`config.mk`:
```
export PLATFORM = ihp-sg13g2
export DESIGN_NAME = nand3_bist_ctrl
export DESIGN_NICKNAME = d
export VERILOG_FILES = /design/src/rtl/nand3_bist_ctrl.sv
export SDC_FILE = /design/constraint.sdc
export NUM_CORES = 1
export LEC_CHECK = 0
export BUFFER_PORTS_ARGS = -buffer_cell sg13g2_buf_2
export CELL_PAD_IN_SITES_DETAIL_PLACEMENT = 1
export CELL_PAD_IN_SITES_GLOBAL_PLACEMENT = 2
export CORE_MARGIN = 35
export CORE_UTILIZATION = 32
export DETAILED_ROUTE_END_ITERATION = 10
export PLACE_DENSITY_LB_ADDON = 0.1
export SYNTH_ARGS = -nofsm -noshare
export SYNTH_HDL_FRONTEND = slang
export SYNTH_SLANG_ARGS = --single-unit
```
`constraint.sdc`:
```
create_clock -name CLK -period 1.9 [get_ports CLK]
set_input_delay 0.38 -clock CLK [delete_from_list [all_inputs] [get_ports CLK]]
set_output_delay 0.38 -clock CLK [all_outputs]
set_load 0.02 [all_outputs]
```
`src/rtl/nand3_bist_ctrl.sv`:
```
// BIST sequencer for a bank of NAND3 cells sharing one 3-bit test bus.
// Walks all 8 vectors, waits SETTLE cycles per vector, then scores every cell output.
module nand3_bist_ctrl #(
   parameter int NCELLS = 8,
   parameter int SETTLE = 2,
   parameter int ERRW   = 8
) (
   input  logic              CLK,
   input  logic              RST,
   input  logic              START,
   input  logic              ABORT,
   input  logic [NCELLS-1:0] Y_I,
   output logic [2:0]        VEC_O,
   output logic              BUSY,
   output logic              DONE,
   output logic              PASS,
   output logic [ERRW-1:0]   ERR_CNT,
   output logic [NCELLS-1:0] FAIL_MASK,
   output logic [2:0]        FIRST_FAIL_VEC,
   output logic              FIRST_FAIL_VALID
);

   localparam int CW = (SETTLE > 1) ? $clog2(SETTLE) : 1;
   localparam int PW = $clog2(NCELLS + 1);
   localparam int SW = ((ERRW > PW) ? ERRW : PW) + 1;
   localparam logic [ERRW-1:0] ERR_MAX = '1;
   localparam logic [CW-1:0]   CNT_RELOAD = CW'(SETTLE - 1);

   typedef enum logic [1:0] {
      ST_IDLE,
      ST_WAIT,
      ST_SAMPLE,
      ST_FINISH
   } state_t;

   state_t              state, state_nxt;
   logic [CW-1:0]       cnt, cnt_nxt;
   logic [2:0]          vec_nxt, ffv_nxt;
   logic                ffvalid_nxt, pass_nxt;
   logic [ERRW-1:0]     err_nxt;
   logic [NCELLS-1:0]   mask_nxt;
   logic [NCELLS-1:0]   mism;
   logic [PW-1:0]       pop;
   logic [SW-1:0]       sum;
   logic [ERRW-1:0]     err_sat;

   // Every cell sees the same vector, so the expected value is one bit fanned out.
   always_comb begin
      mism = Y_I ^ {NCELLS{~&VEC_O}};
      pop  = '0;
      for (int i = 0; i < NCELLS; i++) begin
         pop = pop + PW'(mism[i]);
      end
      sum     = SW'(ERR_CNT) + SW'(pop);
      err_sat = (sum > SW'(ERR_MAX)) ? ERR_MAX : sum[ERRW-1:0];
   end

   always_comb begin
      state_nxt   = state;
      cnt_nxt     = cnt;
      vec_nxt     = VEC_O;
      err_nxt     = ERR_CNT;
      mask_nxt    = FAIL_MASK;
      ffv_nxt     = FIRST_FAIL_VEC;
      ffvalid_nxt = FIRST_FAIL_VALID;
      pass_nxt    = PASS;
      case (state)
         ST_IDLE: begin
            if (START) begin
               vec_nxt     = 3'd0;
               cnt_nxt     = CNT_RELOAD;
               err_nxt     = '0;
               mask_nxt    = '0;
               ffv_nxt     = 3'd0;
               ffvalid_nxt = 1'b0;
               pass_nxt    = 1'b0;
               state_nxt   = ST_WAIT;
            end
         end
         ST_WAIT: begin
            if (ABORT) begin
               pass_nxt  = 1'b0;
               state_nxt = ST_IDLE;
            end else if (cnt == '0) begin
               state_nxt = ST_SAMPLE;
            end else begin
               cnt_nxt = cnt - CW'(1);
            end
         end
         ST_SAMPLE: begin
            // The sample is scored even when ABORT arrives in the same cycle.
            mask_nxt = FAIL_MASK | mism;
            err_nxt  = err_sat;
            if ((mism != '0) && !FIRST_FAIL_VALID) begin
               ffv_nxt     = VEC_O;
               ffvalid_nxt = 1'b1;
            end
            if (ABORT) begin
               pass_nxt  = 1'b0;
               state_nxt = ST_IDLE;
            end else if (VEC_O == 3'd7) begin
               pass_nxt  = ((FAIL_MASK | mism) == '0);
               state_nxt = ST_FINISH;
            end else begin
               vec_nxt   = VEC_O + 3'd1;
               cnt_nxt   = CNT_RELOAD;
               state_nxt = ST_WAIT;
            end
         end
         ST_FINISH: begin
            state_nxt = ST_IDLE;
         end
         default: begin
            state_nxt = ST_IDLE;
         end
      endcase
   end

   always_ff @(posedge CLK) begin
      if (RST) begin
         state            <= ST_IDLE;
         cnt              <= '0;
         VEC_O            <= 3'd0;
         PASS             <= 1'b0;
         ERR_CNT          <= '0;
         FAIL_MASK        <= '0;
         FIRST_FAIL_VEC   <= 3'd0;
         FIRST_FAIL_VALID <= 1'b0;
      end else begin
         state            <= state_nxt;
         cnt              <= cnt_nxt;
         VEC_O            <= vec_nxt;
         PASS             <= pass_nxt;
         ERR_CNT          <= err_nxt;
         FAIL_MASK        <= mask_nxt;
         FIRST_FAIL_VEC   <= ffv_nxt;
         FIRST_FAIL_VALID <= ffvalid_nxt;
      end
   end

   assign BUSY = (state == ST_WAIT) || (state == ST_SAMPLE);
   assign DONE = (state == ST_FINISH);

endmodule

```
==> results.rst, run 1 <==
.. list-table::
   :header-rows: 1

   * - Metric
     - Value
   * - Reg-to-reg critical path endpoint
     - ERR_CNT[2]$_SDFFE_PP0P_
   * - Number of global-route vias before repair
     - 2,206
   * - Number of diodes added for antenna fixing
     - 0
   * - Final period utilization
     - 0.9299
   * - Global-route wire length before repair
     - between 10 and 15 mm
   * - Path category of the worst min-delay check
     - flop to flop
   * - Pins over their fanout limit
     - 0
   * - Fill count
     - roughly 800
   * - Via count
     - 2,074
   * - Post-CTS Setup Repair Bufs
     - 0
   * - Antenna violations before repair
     - 0
   * - Number of gates given a new drive strength after cts
     - 0
   * - Clock tree from TritonCTS
     - done
   * - Per-cell routed wire length
     - ~27 microns
   * - TritonCTS Sinks
     - 27
   * - Amount of wire on Metal4 after detailed routing
     - about 86 microns
   * - Data arrival time of the worst path
     - 1.83 ns
   * - Total Power Consumption
     - between 0.001 and 0.0015 W
   * - Result of the run
     - finished clean
   * - Number of distinct library cells after synthesis
     - 32
   * - Clock root buffer master
     - sg13g2_buf_4
   * - Most frequent cells after synthesis
     - sg13g2_nor2_1, sg13g2_dfrbpq_1, sg13g2_nand2_1, sg13g2_a22oi_1, sg13g2_xnor2_1
   * - Final slew viol count
     - 0
   * - Worst VDD drop
     - about 0.0028 V
   * - Routed vias/inst
     - roughly 6
   * - Starting density of the core
     - 0.3330
   * - Multi-input gate area in the final layout
     - between 2000 and 2500 sq um
   * - Total number of nets in the final design
     - about 360
   * - Predominant post-synthesis flop cell
     - sg13g2_dfrbpq_1
   * - DIE HEIGHT
     - between 150 and 200 microns
   * - Min Hold Slack
     - roughly 0.32 ns
   * - Synth Area per Inst
     - 14.13 sq um
   * - Maximum buffer depth of the clock tree
     - 2
   * - Clock Latency Late Sink
     - about 0.2 ns
   * - Top cells by area in the synthesized netlist
     - sg13g2_dfrbpq_1, sg13g2_nor2_1, sg13g2_xnor2_1
   * - Data required time at the worst endpoint
     - 1.96 ns
   * - Worst Skew
     - 0.008601 ns
   * - TritonCTS buffer count
     - 5
   * - Launch instance of the worst register-to-register path
     - VEC_O[0]$_SDFFE_PP0P_
   * - Port buffer count
     - 37
   * - Boundary Pins
     - 38
   * - Slew at the pin with the worst max-slew slack
     - roughly 0.43 ns
   * - Std-Cell Rows
     - 27
   * - Register-to-register setup slack
     - about 0.15 ns
   * - Flip-flop and latch count after synthesis
     - 27
   * - DRC marker count from the first detailed-route iteration
     - 133
   * - Pin count of the biggest net entering global routing
     - 9
   * - Post-route minimum period
     - about 1.8 ns
   * - Worst hold path stage count
     - 2
   * - Area used by sequential logic in the layout
     - approximately 1300 sq um
   * - Sum of net half-perimeters after detailed placement
     - around 7.6 mm
   * - Peak clock frequency supported by timing
     - between 500 and 600 MHz
   * - Cts-stage hold buffer count
     - 0
   * - Total wirelength of the detailed-routed design
     - between 9 and 10 mm
   * - Number of DRC violations after detailed routing
     - 0
   * - Leading cell type by number of instances after synthesis
     - sg13g2_nor2_1
   * - Die area
     - around 31,000 sq um
   * - Final weighted congestion in routability-driven placement
     - 0.4817
   * - Metal2 WL
     - roughly 5.3 mm
   * - Biggest area consumer among synthesized cells
     - sg13g2_dfrbpq_1
   * - R2R depth
     - 10
   * - Yosys synthesis warning count
     - 1
   * - Count of final hold-check violations
     - 0
   * - Worst setup path category
     - primary input to flop
   * - Die X-Extent
     - 175.9 microns
   * - GRT Overall Usage
     - 0.04068
   * - Max_slew headroom
     - 0.8283
   * - Hold wc startpoint
     - PASS$_SDFFE_PP0P_
   * - Launching element type of the critical path
     - primary input
   * - Count of final setup violators
     - 0
   * - Share of layout cells above drive strength 1
     - 0.1453
   * - Critical path peak fanout
     - 5
   * - Area growth from synthesis to layout
     - 22.40%
   * - Clock slew at the register clock pins of the worst setup and hold paths
     - about 0.060 ns
   * - Tap cells
     - 0
   * - RSZ-0062 raised after global routing
     - no
   * - H-tree levels
     - 2
   * - First-pass iteration count of the detailed router
     - 4
   * - Fraction of synthesized cell area taken by the top area cell type
     - 0.3686
   * - Number of nets with antenna violations after detailed routing
     - 0
   * - Worst min-delay path endpoint
     - PASS$_SDFFE_PP0P_
   * - Mapped cell area
     - around 3600 sq um
   * - Placeable core region
     - about 11,000 sq um
   * - Static power due to leakage
     - roughly 390 nW
   * - Worst Setup End Kind
     - flop
   * - Portion of the post-synthesis area used by sequential elements
     - 0.3686
   * - Power density normalized to cell area
     - 303.6 nW/um^2
   * - Number of standard cells after synthesis
     - 254
   * - MaxCap Viol Count
     - 0
   * - Metal3 wirelength from detailed routing
     - 3.839 mm
   * - Total congestion overflow after global routing
     - 0
## where the power goes
group,switching (W),total (W),internal (W)
logic,0.000169,0.000299,0.000130
clock network,0.000135,0.000234,0.0000994
registers,0.0000128,0.000800,0.000788
## registers in the layout (all words and copies together) (netlist names)
| name | count |
|---|---|
| VEC_O | 3 |
| PASS | 1 |
| ERR_CNT | 8 |
| FIRST_FAIL_VEC | 3 |
| cnt | 1 |
| state | 2 |
| FAIL_MASK | 8 |
| FIRST_FAIL_VALID | 1 |
## logic make-up after synthesis
group                  count (synthesis)  synth area share
AO/OA/AOI/OAI                         48            0.1445
XOR/XNOR                              18           0.07281
buffers and inverters                 22           0.04551
flip-flops                            27            0.3686
multiplexers                           7           0.03539
other                                  1          0.002023
AND/OR/NAND/NOR                      131            0.3312
## through the flow
step | utilization | worst slack (ns) | instances | TNS [ns] | cell area [sq um]
finish | 0.4076 | 0.1332 | 344 | 0 | 4393
global route | 0.4076 | 0.004842 | 344 | 0 | 4393
CTS | 0.4076 | 0.1495 | 344 | 0 | 4393
detailed placement | 0.4003 | -0.05899 | 338 | -0.2345 | 4315
global placement | 0.4003 | 0.004263 | 338 | 0 | 4315
floorplan | - | 0.1058 | 280 | 0 | 3778
## critical path, cell delays in order
cell,delay (ns)
sg13g2_buf_2,0.06
sg13g2_xor2_1,0.13
sg13g2_buf_1,0.11
sg13g2_xor2_1,0.19
sg13g2_nor4_1,0.10
sg13g2_nor4_1,0.18
sg13g2_a22oi_1,0.13
sg13g2_buf_1,0.11
sg13g2_a21o_1,0.16
sg13g2_mux2_1,0.14
sg13g2_nor4_1,0.13
## per-layer routing
layer / GRT usage / up-vias / share of wire
Metal5: 0 / - / 0
Metal4: 0 / 0 / 0.0093
Metal3: 0.06028 / 27 / 0.41
Metal2: 0.1074 / 956 / 0.58
Metal1: - / 1091 / -
## cells in the final DEF, fill, tap and decap left out, types with 4 or more instances in the layout
cell type	count
sg13g2_buf_2	38
sg13g2_nor2_1	36
sg13g2_buf_1	30
sg13g2_dfrbpq_1	27
sg13g2_tiehi	27
sg13g2_nand2_1	20
sg13g2_a22oi_1	15
sg13g2_xnor2_1	14
sg13g2_nor4_1	13
sg13g2_o21ai_1	12
sg13g2_and2_1	11
sg13g2_a21oi_1	10
sg13g2_inv_1	9
sg13g2_nand3_1	9
sg13g2_a221oi_1	8
sg13g2_nor3_1	8
sg13g2_mux2_1	7
sg13g2_nand4_1	7
sg13g2_or3_1	6
sg13g2_nand2b_1	5
sg13g2_buf_4	5
sg13g2_xor2_1	4
sg13g2_buf_8	4
## worst max-delay path by stage
stage,from,end,slack [ns],depth (start not counted)
finish,Y_I[2],ERR_CNT[2]$_SDFFE_PP0P_,0.13,11
global route,VEC_O[0]$_SDFFE_PP0P_,ERR_CNT[2]$_SDFFE_PP0P_,0.005,9
CTS,Y_I[2],ERR_CNT[2]$_SDFFE_PP0P_,0.15,11
detailed placement,Y_I[2],ERR_CNT[2]$_SDFFE_PP0P_,-0.06,11
global placement,Y_I[0],ERR_CNT[2]$_SDFFE_PP0P_,0.004,11
floorplan,Y_I[2],ERR_CNT[5]$_SDFFE_PP0P_,0.11,9
## final cells by class
class	count	area share
inverter	8	0.009913
sequential	27	0.3011
clock buffer	5	0.01652
multi-input combinational	204	0.4771
tie	27	0.04461
timing repair buffer	72	0.1495
clock inverter	1	0.001239
(Power assumes the default switching activity.)
==> run 2: changes to the inputs <==
- CORE_UTILIZATION: 32 -> 36
- clock period: 1.9 -> 2 ns (I/O delays scaled with it)
==> results.rst, run 2 (synthesis results as in run 1) <==
.. list-table::
   :header-rows: 1

   * - Metric
     - Value
   * - Post-CTS Setup Repair Bufs
     - 0 (unchanged)
   * - Final slew viol count
     - 0 (unchanged)
   * - Min Hold Slack
     - 0.3167 ns (-0.005991 ns)
   * - Port buffer count
     - 37 (unchanged)
   * - TritonCTS buffer count
     - 5 (unchanged)
   * - Capturing element of the worst setup path
     - ERR_CNT[2]$_SDFFE_PP0P_
   * - Combinational Power Share
     - 0.216 (-0.008)
   * - Total wirelength of the detailed-routed design
     - 9.014 mm (-2.8%)
   * - Seq pwr share
     - 0.611 (+0.011)
   * - Number of diodes added for antenna fixing
     - 0 (unchanged)
   * - Cell internal pwr
     - 0.0009570 W (-5.9%)
   * - Data arrival time of the worst path
     - 1.88 ns (+0.05 ns)
   * - DIE HEIGHT
     - 169.8 microns (-3.4%)
   * - Via count
     - 1,979 (-4.6%)
   * - Placeable core region
     - 9390 sq um (-13%)
   * - Worst-path cell with the longest stage delay
     - sg13g2_xnor2_1
   * - Dominant cell type by count on the critical path
     - sg13g2_nor4_1
   * - Total congestion overflow after global routing
     - 0 (unchanged)
   * - Std-Cell Rows
     - 25 (-7.4%)
   * - Peak clock frequency supported by timing
     - approximately 550 MHz
   * - MaxCap Viol Count
     - 0 (unchanged)
   * - Cts-stage hold buffer count
     - 0 (unchanged)
   * - Number of global-route vias before repair
     - 2,137 (-3.1%)
   * - Boundary Pins
     - 38 (unchanged)
   * - Delay of the slowest cell on the worst path
     - 0.19 ns (about the same)
   * - List of cells traversed by the critical path
     - buf_2 > xor2_1 > xnor2_1 > buf_4 > nor4_1 > nor4_1 > a22oi_1 > buf_1 > a21o_1 > mux2_1 > nor4_1
   * - Pins over their fanout limit
     - 0 (unchanged)
   * - Final instance area
     - 4286 sq um (-2.4%)
   * - Global-route wire length before repair
     - 14.04 mm (-4.2%)
   * - Total placed cells including tap cells
     - 327 (-3.3%)
   * - Launching element type of the critical path
     - primary input
   * - Instance area at placement
     - 4208 sq um (-2.5%)
   * - Switching power share of the total
     - 0.2314 (-0.005640)
   * - Worst VDD drop
     - 0.002133 V (-23%)
   * - Post-placement setup slack
     - -0.02449 ns (+0.03450 ns)
   * - Area growth from synthesis to layout
     - 19.41%
   * - Starting density of the core
     - 0.3822 (+0.04923)
   * - Die X-Extent
     - 169.8 microns (-3.4%)
   * - First-pass iteration count of the detailed router
     - 4 (unchanged)
   * - GRT Overall Usage
     - 0.04215 (+0.001464)
   * - Maximum buffer depth of the clock tree
     - 2 (unchanged)
   * - Number of DRC violations after detailed routing
     - 0 (unchanged)
   * - Die area
     - 28,850 sq um (-6.8%)
   * - Reg-to-reg critical path endpoint
     - ERR_CNT[2]$_SDFFE_PP0P_
   * - Most common cell after layout, fill and taps aside
     - sg13g2_buf_2
   * - Sum of net half-perimeters after detailed placement
     - 7.424 mm (-2.0%)
   * - Clock Latency Late Sink
     - 0.20 ns (about the same)
   * - Critical path peak fanout
     - 4 (-1)
   * - Share of layout cells above drive strength 1
     - 0.1441 (-0.001205)
   * - Total number of nets in the final design
     - 346 (-3.1%)
   * - RSZ-0062 raised after global routing
     - no
   * - Post-route minimum period
     - 1.814 ns
   * - Clock slew at the register clock pins of the worst setup and hold paths
     - 0.06 ns (about the same)
   * - Worst setup path category
     - primary input to flop
   * - Worst Slack Setup Final
     - 0.1864 ns (+0.05318 ns)
   * - Register-to-register setup slack
     - 0.19 ns (+0.04 ns)
   * - Clock root buffer master
     - sg13g2_buf_4
   * - Power density normalized to cell area
     - 290.6 nW/um^2 (-4.3%)
   * - Switching power total
     - 0.0002883 W (-8.8%)
   * - Setup crit start
     - Y_I[0]
   * - Pin count of the biggest net entering global routing
     - 9 (unchanged)
   * - Final non-filler cell total
     - 333 (-3.2%)
   * - Clock network fraction of design power
     - 0.173 (-0.003)
   * - Data required time at the worst endpoint
     - 2.06 ns (+0.10 ns)
   * - R2R depth
     - 9 (-1)
   * - Result of the run
     - finished clean
   * - Tap cells
     - 0 (unchanged)
   * - DRC marker count from the first detailed-route iteration
     - 99 (-26%)
   * - Number of nets with antenna violations after detailed routing
     - 0 (unchanged)
   * - Slew at the pin with the worst max-slew slack
     - 0.4007 ns (-0.02965 ns)
   * - Regs by FF count
     - ERR_CNT: 8 flops, FAIL_MASK: 8 flops
   * - Max_slew headroom
     - 0.8402 (+0.01183)
   * - H-tree levels
     - 2 (unchanged)
   * - Antenna violations before repair
     - 0 (unchanged)
   * - Per-cell routed wire length
     - 27.07 microns (+0.43%)
   * - Clock tree from TritonCTS
     - done
   * - Worst Setup End Kind
     - flop
   * - Top library cells by usage in the layout, fill and taps aside
     - sg13g2_buf_2, sg13g2_nor2_1, sg13g2_dfrbpq_1, sg13g2_tiehi, sg13g2_buf_1
   * - Final weighted congestion in routability-driven placement
     - 0.4810 (-0.15%)
   * - Routed vias/inst
     - 5.943 (-1.4%)
   * - Launch instance of the worst register-to-register path
     - VEC_O[0]$_SDFFE_PP0P_
   * - Count of final setup violators
     - 0 (unchanged)
   * - Static power due to leakage
     - 301.9 nW (-22%)
   * - Worst Skew
     - 0.008583 ns (-0.00001787 ns)
   * - Final period utilization
     - 0.9068
   * - Number of gates given a new drive strength after cts
     - 0 (unchanged)
   * - TritonCTS Sinks
     - 27 (unchanged)
   * - Path category of the worst min-delay check
     - flop to flop
   * - Aggregate negative setup slack
     - 0 ns (unchanged)
   * - Count of final hold-check violations
     - 0 (unchanged)
run 2: worst min-delay path by stage:
stage	startpoint	end	cells after the start
floorplan	cnt$_SDFFE_PP0P_	state[0]$_SDFFE_PP0P_	2
global placement	PASS$_SDFFE_PP0P_	PASS$_SDFFE_PP0P_	2
detailed placement	PASS$_SDFFE_PP0P_	PASS$_SDFFE_PP0P_	2
CTS	PASS$_SDFFE_PP0P_	PASS$_SDFFE_PP0P_	2
global route	PASS$_SDFFE_PP0P_	PASS$_SDFFE_PP0P_	2
finish	PASS$_SDFFE_PP0P_	PASS$_SDFFE_PP0P_	2
run 2: power groups by stage:
stage                     combinational (W)  clock, W  sequential, W
after floorplan                    0.000173         0       0.000774
after global placement             0.000264         0       0.000772
after detailed placement           0.000270         0       0.000772
after CTS                          0.000271  0.000223       0.000761
after global routing               0.000297  0.000238       0.000762
final                              0.000269  0.000215       0.000761
run 2: stage by stage:
stage                     total power, W  utilization
after global placement          0.001036       0.4481
after global routing            0.001296       0.4564
after detailed placement        0.001042       0.4481
final                           0.001246       0.4564
after CTS                       0.001255       0.4564
after floorplan                0.0009473            -
run 2: critical path, delay by kind of cell:
family                 cells  cell delay (ns)
AND/OR/NAND/NOR            3             0.41
buffers and inverters      3             0.31
XOR/XNOR                   2             0.30
AO/OA/AOI/OAI              2             0.28
multiplexers               1             0.18
run 2: final cells by class:
class / count / area (sq um)
Inverter: 8 / 43.55
Fill cell: 712 / 5104
Tie cell: 27 / 196.0
Timing Repair Buffer: 61 / 549.8
Clock buffer: 5 / 72.58
Sequential cell: 27 / 1323
Multi-Input combinational cell: 204 / 2096
Clock inverter: 1 / 5.443
run 2: routing by layer:
layer / vias to the layer above / share of wire / track usage / routed length [microns]
Metal1: 1073 / - / - / -
Metal2: 896 / 0.59 / 0.1108 / 5280
Metal3: 10 / 0.41 / 0.06289 / 3670
Metal4: 0 / 0.0069 / 0 / 62
Metal5: - / 0 / 0 / 0
==> run 3: changes to the inputs <==
- CORE_ASPECT_RATIO: not set -> 0.75
==> results.rst, run 3 (synthesis results as in run 1) <==
.. list-table::
   :header-rows: 1

   * - Metric
     - Value
   * - Worst setup path category
     - primary input to flop
   * - Top library cells by usage in the layout, fill and taps aside
     - sg13g2_buf_2, sg13g2_nor2_1, sg13g2_dfrbpq_1, sg13g2_tiehi, sg13g2_buf_1
   * - Via count
     - 2,034 (+2.8%)
   * - TritonCTS Sinks
     - 27 (unchanged)
   * - Die X-Extent
     - 185.3 microns (+9.1%)
   * - Number of diodes added for antenna fixing
     - 0 (unchanged)
   * - Clock Latency Late Sink
     - 0.20 ns (about the same)
   * - First-pass iteration count of the detailed router
     - 4 (unchanged)
   * - Number of global-route vias before repair
     - 2,164 (+1.3%)
   * - MaxCap Viol Count
     - 0 (unchanged)
   * - Placeable core region
     - 9580 sq um (+2.0%)
   * - Port buffer count
     - 37 (unchanged)
   * - Routed vias/inst
     - 6.018 (+1.3%)
   * - Global-route wire length before repair
     - 13.56 mm (-3.4%)
   * - Number of DRC violations after detailed routing
     - 0 (unchanged)
   * - Number of nets with antenna violations after detailed routing
     - 0 (unchanged)
   * - Min Hold Slack
     - 0.3142 ns (-0.002545 ns)
   * - Power density normalized to cell area
     - 289.1 nW/um^2 (-0.52%)
   * - Maximum buffer depth of the clock tree
     - 2 (unchanged)
   * - GRT Overall Usage
     - 0.04034 (-0.001805)
   * - Die area
     - 28,990 sq um (+0.50%)
   * - Boundary Pins
     - 38 (unchanged)
   * - Total Power Consumption
     - 0.001240 W (-0.43%)
   * - Post-route minimum period
     - 1.819 ns (+0.005117 ns)
   * - Clock tree from TritonCTS
     - done
   * - Share of layout cells above drive strength 1
     - 0.1450 (+0.0008263)
   * - Data required time at the worst endpoint
     - 2.09 ns (+0.03 ns)
   * - Fill count
     - 709 (-0.42%)
   * - TritonCTS buffer count
     - 5 (unchanged)
   * - H-tree levels
     - 2 (unchanged)
   * - Tap cells
     - 0 (unchanged)
   * - Worst Skew
     - 0.005916 ns (-0.002667 ns)
   * - Std-Cell Rows
     - 22 (-12%)
   * - DIE HEIGHT
     - 156.5 microns (-7.9%)
   * - Worst Setup End Kind
     - flop
   * - Launch instance of the worst register-to-register path
     - VEC_O[2]$_SDFFE_PP0P_
   * - Pin count of the biggest net entering global routing
     - 9 (unchanged)
   * - Most common cell after layout, fill and taps aside
     - sg13g2_buf_2
   * - Clock root buffer master
     - sg13g2_buf_4
   * - Total number of nets in the final design
     - 351 (+1.4%)
   * - Antenna violations before repair
     - 0 (unchanged)
   * - Worst Slack Setup Final
     - 0.1813 ns (-0.005117 ns)
   * - Aggregate negative setup slack
     - 0 ns (unchanged)
   * - Clock slew at the register clock pins of the worst setup and hold paths
     - 0.05 ns (about the same)
   * - Total wirelength of the detailed-routed design
     - 8.832 mm (-2.0%)
   * - DRC marker count from the first detailed-route iteration
     - 75 (-24%)
   * - R2R depth
     - 11 (+2)
   * - Count of final setup violators
     - 0 (unchanged)
   * - Per-cell routed wire length
     - 26.13 microns (-3.5%)
   * - Capturing element of the worst setup path
     - ERR_CNT[3]$_SDFFE_PP0P_
   * - Post-placement setup slack
     - -0.006583 ns (+0.01791 ns)
   * - Total congestion overflow after global routing
     - 0 (unchanged)
   * - Slew at the pin with the worst max-slew slack
     - 0.3704 ns (-0.03038 ns)
   * - Starting density of the core
     - 0.3746 (-0.007601)
   * - Final slew viol count
     - 0 (unchanged)
   * - Register-to-register setup slack
     - 0.30 ns (+0.11 ns)
   * - Launching element type of the critical path
     - primary input
   * - Regs by FF count
     - ERR_CNT: 8 flops, FAIL_MASK: 8 flops
   * - Static power due to leakage
     - 313.6 nW (+3.9%)
   * - Path category of the worst min-delay check
     - flop to flop
   * - Worst VDD drop
     - 0.002243 V (+5.2%)
   * - Setup crit start
     - Y_I[0]
   * - Sum of net half-perimeters after detailed placement
     - 7.274 mm (-2.0%)
   * - Result of the run
     - finished clean
   * - Area growth from synthesis to layout
     - 19.51% (about the same)
   * - RSZ-0062 raised after global routing
     - no
   * - Pins over their fanout limit
     - 0 (unchanged)
   * - Critical path peak fanout
     - 7 (+3)
   * - Final weighted congestion in routability-driven placement
     - 0.5016 (+4.3%)
   * - Count of final hold-check violations
     - 0 (unchanged)
   * - Final period utilization
     - 0.9094 (+0.002558)
   * - Peak clock frequency supported by timing
     - 549.8 MHz (-0.28%)
   * - Data arrival time of the worst path
     - 1.90 ns (+0.02 ns)
   * - Max_slew headroom
     - 0.8523 (+0.01212)
   * - Reg-to-reg critical path endpoint
     - ERR_CNT[3]$_SDFFE_PP0P_
[run 3: cell count changes in the layout (fill, tap and decap cells not counted)]
| cell | previous run | this run |
|---|---|---|
| sg13g2_buf_8 | 2 | 0 |
| sg13g2_buf_1 | 21 | 25 |
| sg13g2_buf_4 | 6 | 5 |
| sg13g2_buf_2 | 37 | 41 |
[run 3: how the worst min path moves through the flow]
stage / startpoint / to / cells after the start
3_3_place_gp: PASS$_SDFFE_PP0P_ / PASS$_SDFFE_PP0P_ / 2
3_5_place_dp: PASS$_SDFFE_PP0P_ / PASS$_SDFFE_PP0P_ / 2
6_report: PASS$_SDFFE_PP0P_ / PASS$_SDFFE_PP0P_ / 2
5_1_grt: RST / ERR_CNT[0]$_SDFFE_PP0P_ / 2
4_1_cts: PASS$_SDFFE_PP0P_ / PASS$_SDFFE_PP0P_ / 2
2_1_floorplan: cnt$_SDFFE_PP0P_ / state[0]$_SDFFE_PP0P_ / 2
[run 3: stage by stage]
stage          std cells    util  area, sq um
6_report             338  0.4477         4289
5_1_grt              338  0.4477         4289
4_1_cts              334  0.4445         4258
3_5_place_dp         328  0.4364         4180
3_3_place_gp         328  0.4364         4180
2_1_floorplan        280       -         3778
[run 3: metal layers]
layer   global-route usage  routed length, microns  vias to the layer above
Metal1                   -                       -                     1078
Metal2             0.09519                    4686                      936
Metal3             0.06888                    4072                       20
Metal4                   0                      73                        0
Metal5                   0                       0                        -
[run 3: power by group]
| part | switching, W | internal [W] |
|---|---|---|
| Clock | 0.000123 | 0.0000943 |
| Sequential | 0.0000116 | 0.000749 |
| Combinational | 0.000155 | 0.000107 |
[run 3: what timing repair did]
item                       in CTS  in global routing
hold buffers                    0                  0
setup buffers                   0                  4
resized for setup               0                  0
setup endpoints to repair       0                  1
[run 3: critical path, cell delays in order]
cell             delay (ns)
sg13g2_buf_2           0.06
sg13g2_xor2_1          0.15
sg13g2_buf_1           0.12
sg13g2_xor2_1          0.20
sg13g2_nor4_1          0.10
sg13g2_nor4_1          0.15
sg13g2_a22oi_1         0.15
sg13g2_a221oi_1        0.17
sg13g2_buf_2           0.15
sg13g2_buf_1           0.10
sg13g2_or4_1           0.09
sg13g2_nand3_1         0.05
[run 3: layout make-up]
cell class              instances  area (sq um)  share of cell area
repair buffers                 66         553.4              0.1290
inverters                       8         43.55             0.01015
multi-input cells             204          2096              0.4886
clock buffers                   5         72.58             0.01692
flip-flops and latches         27          1323              0.3084
tie cells                      27         196.0             0.04569
clock inverters                 1         5.443            0.001269
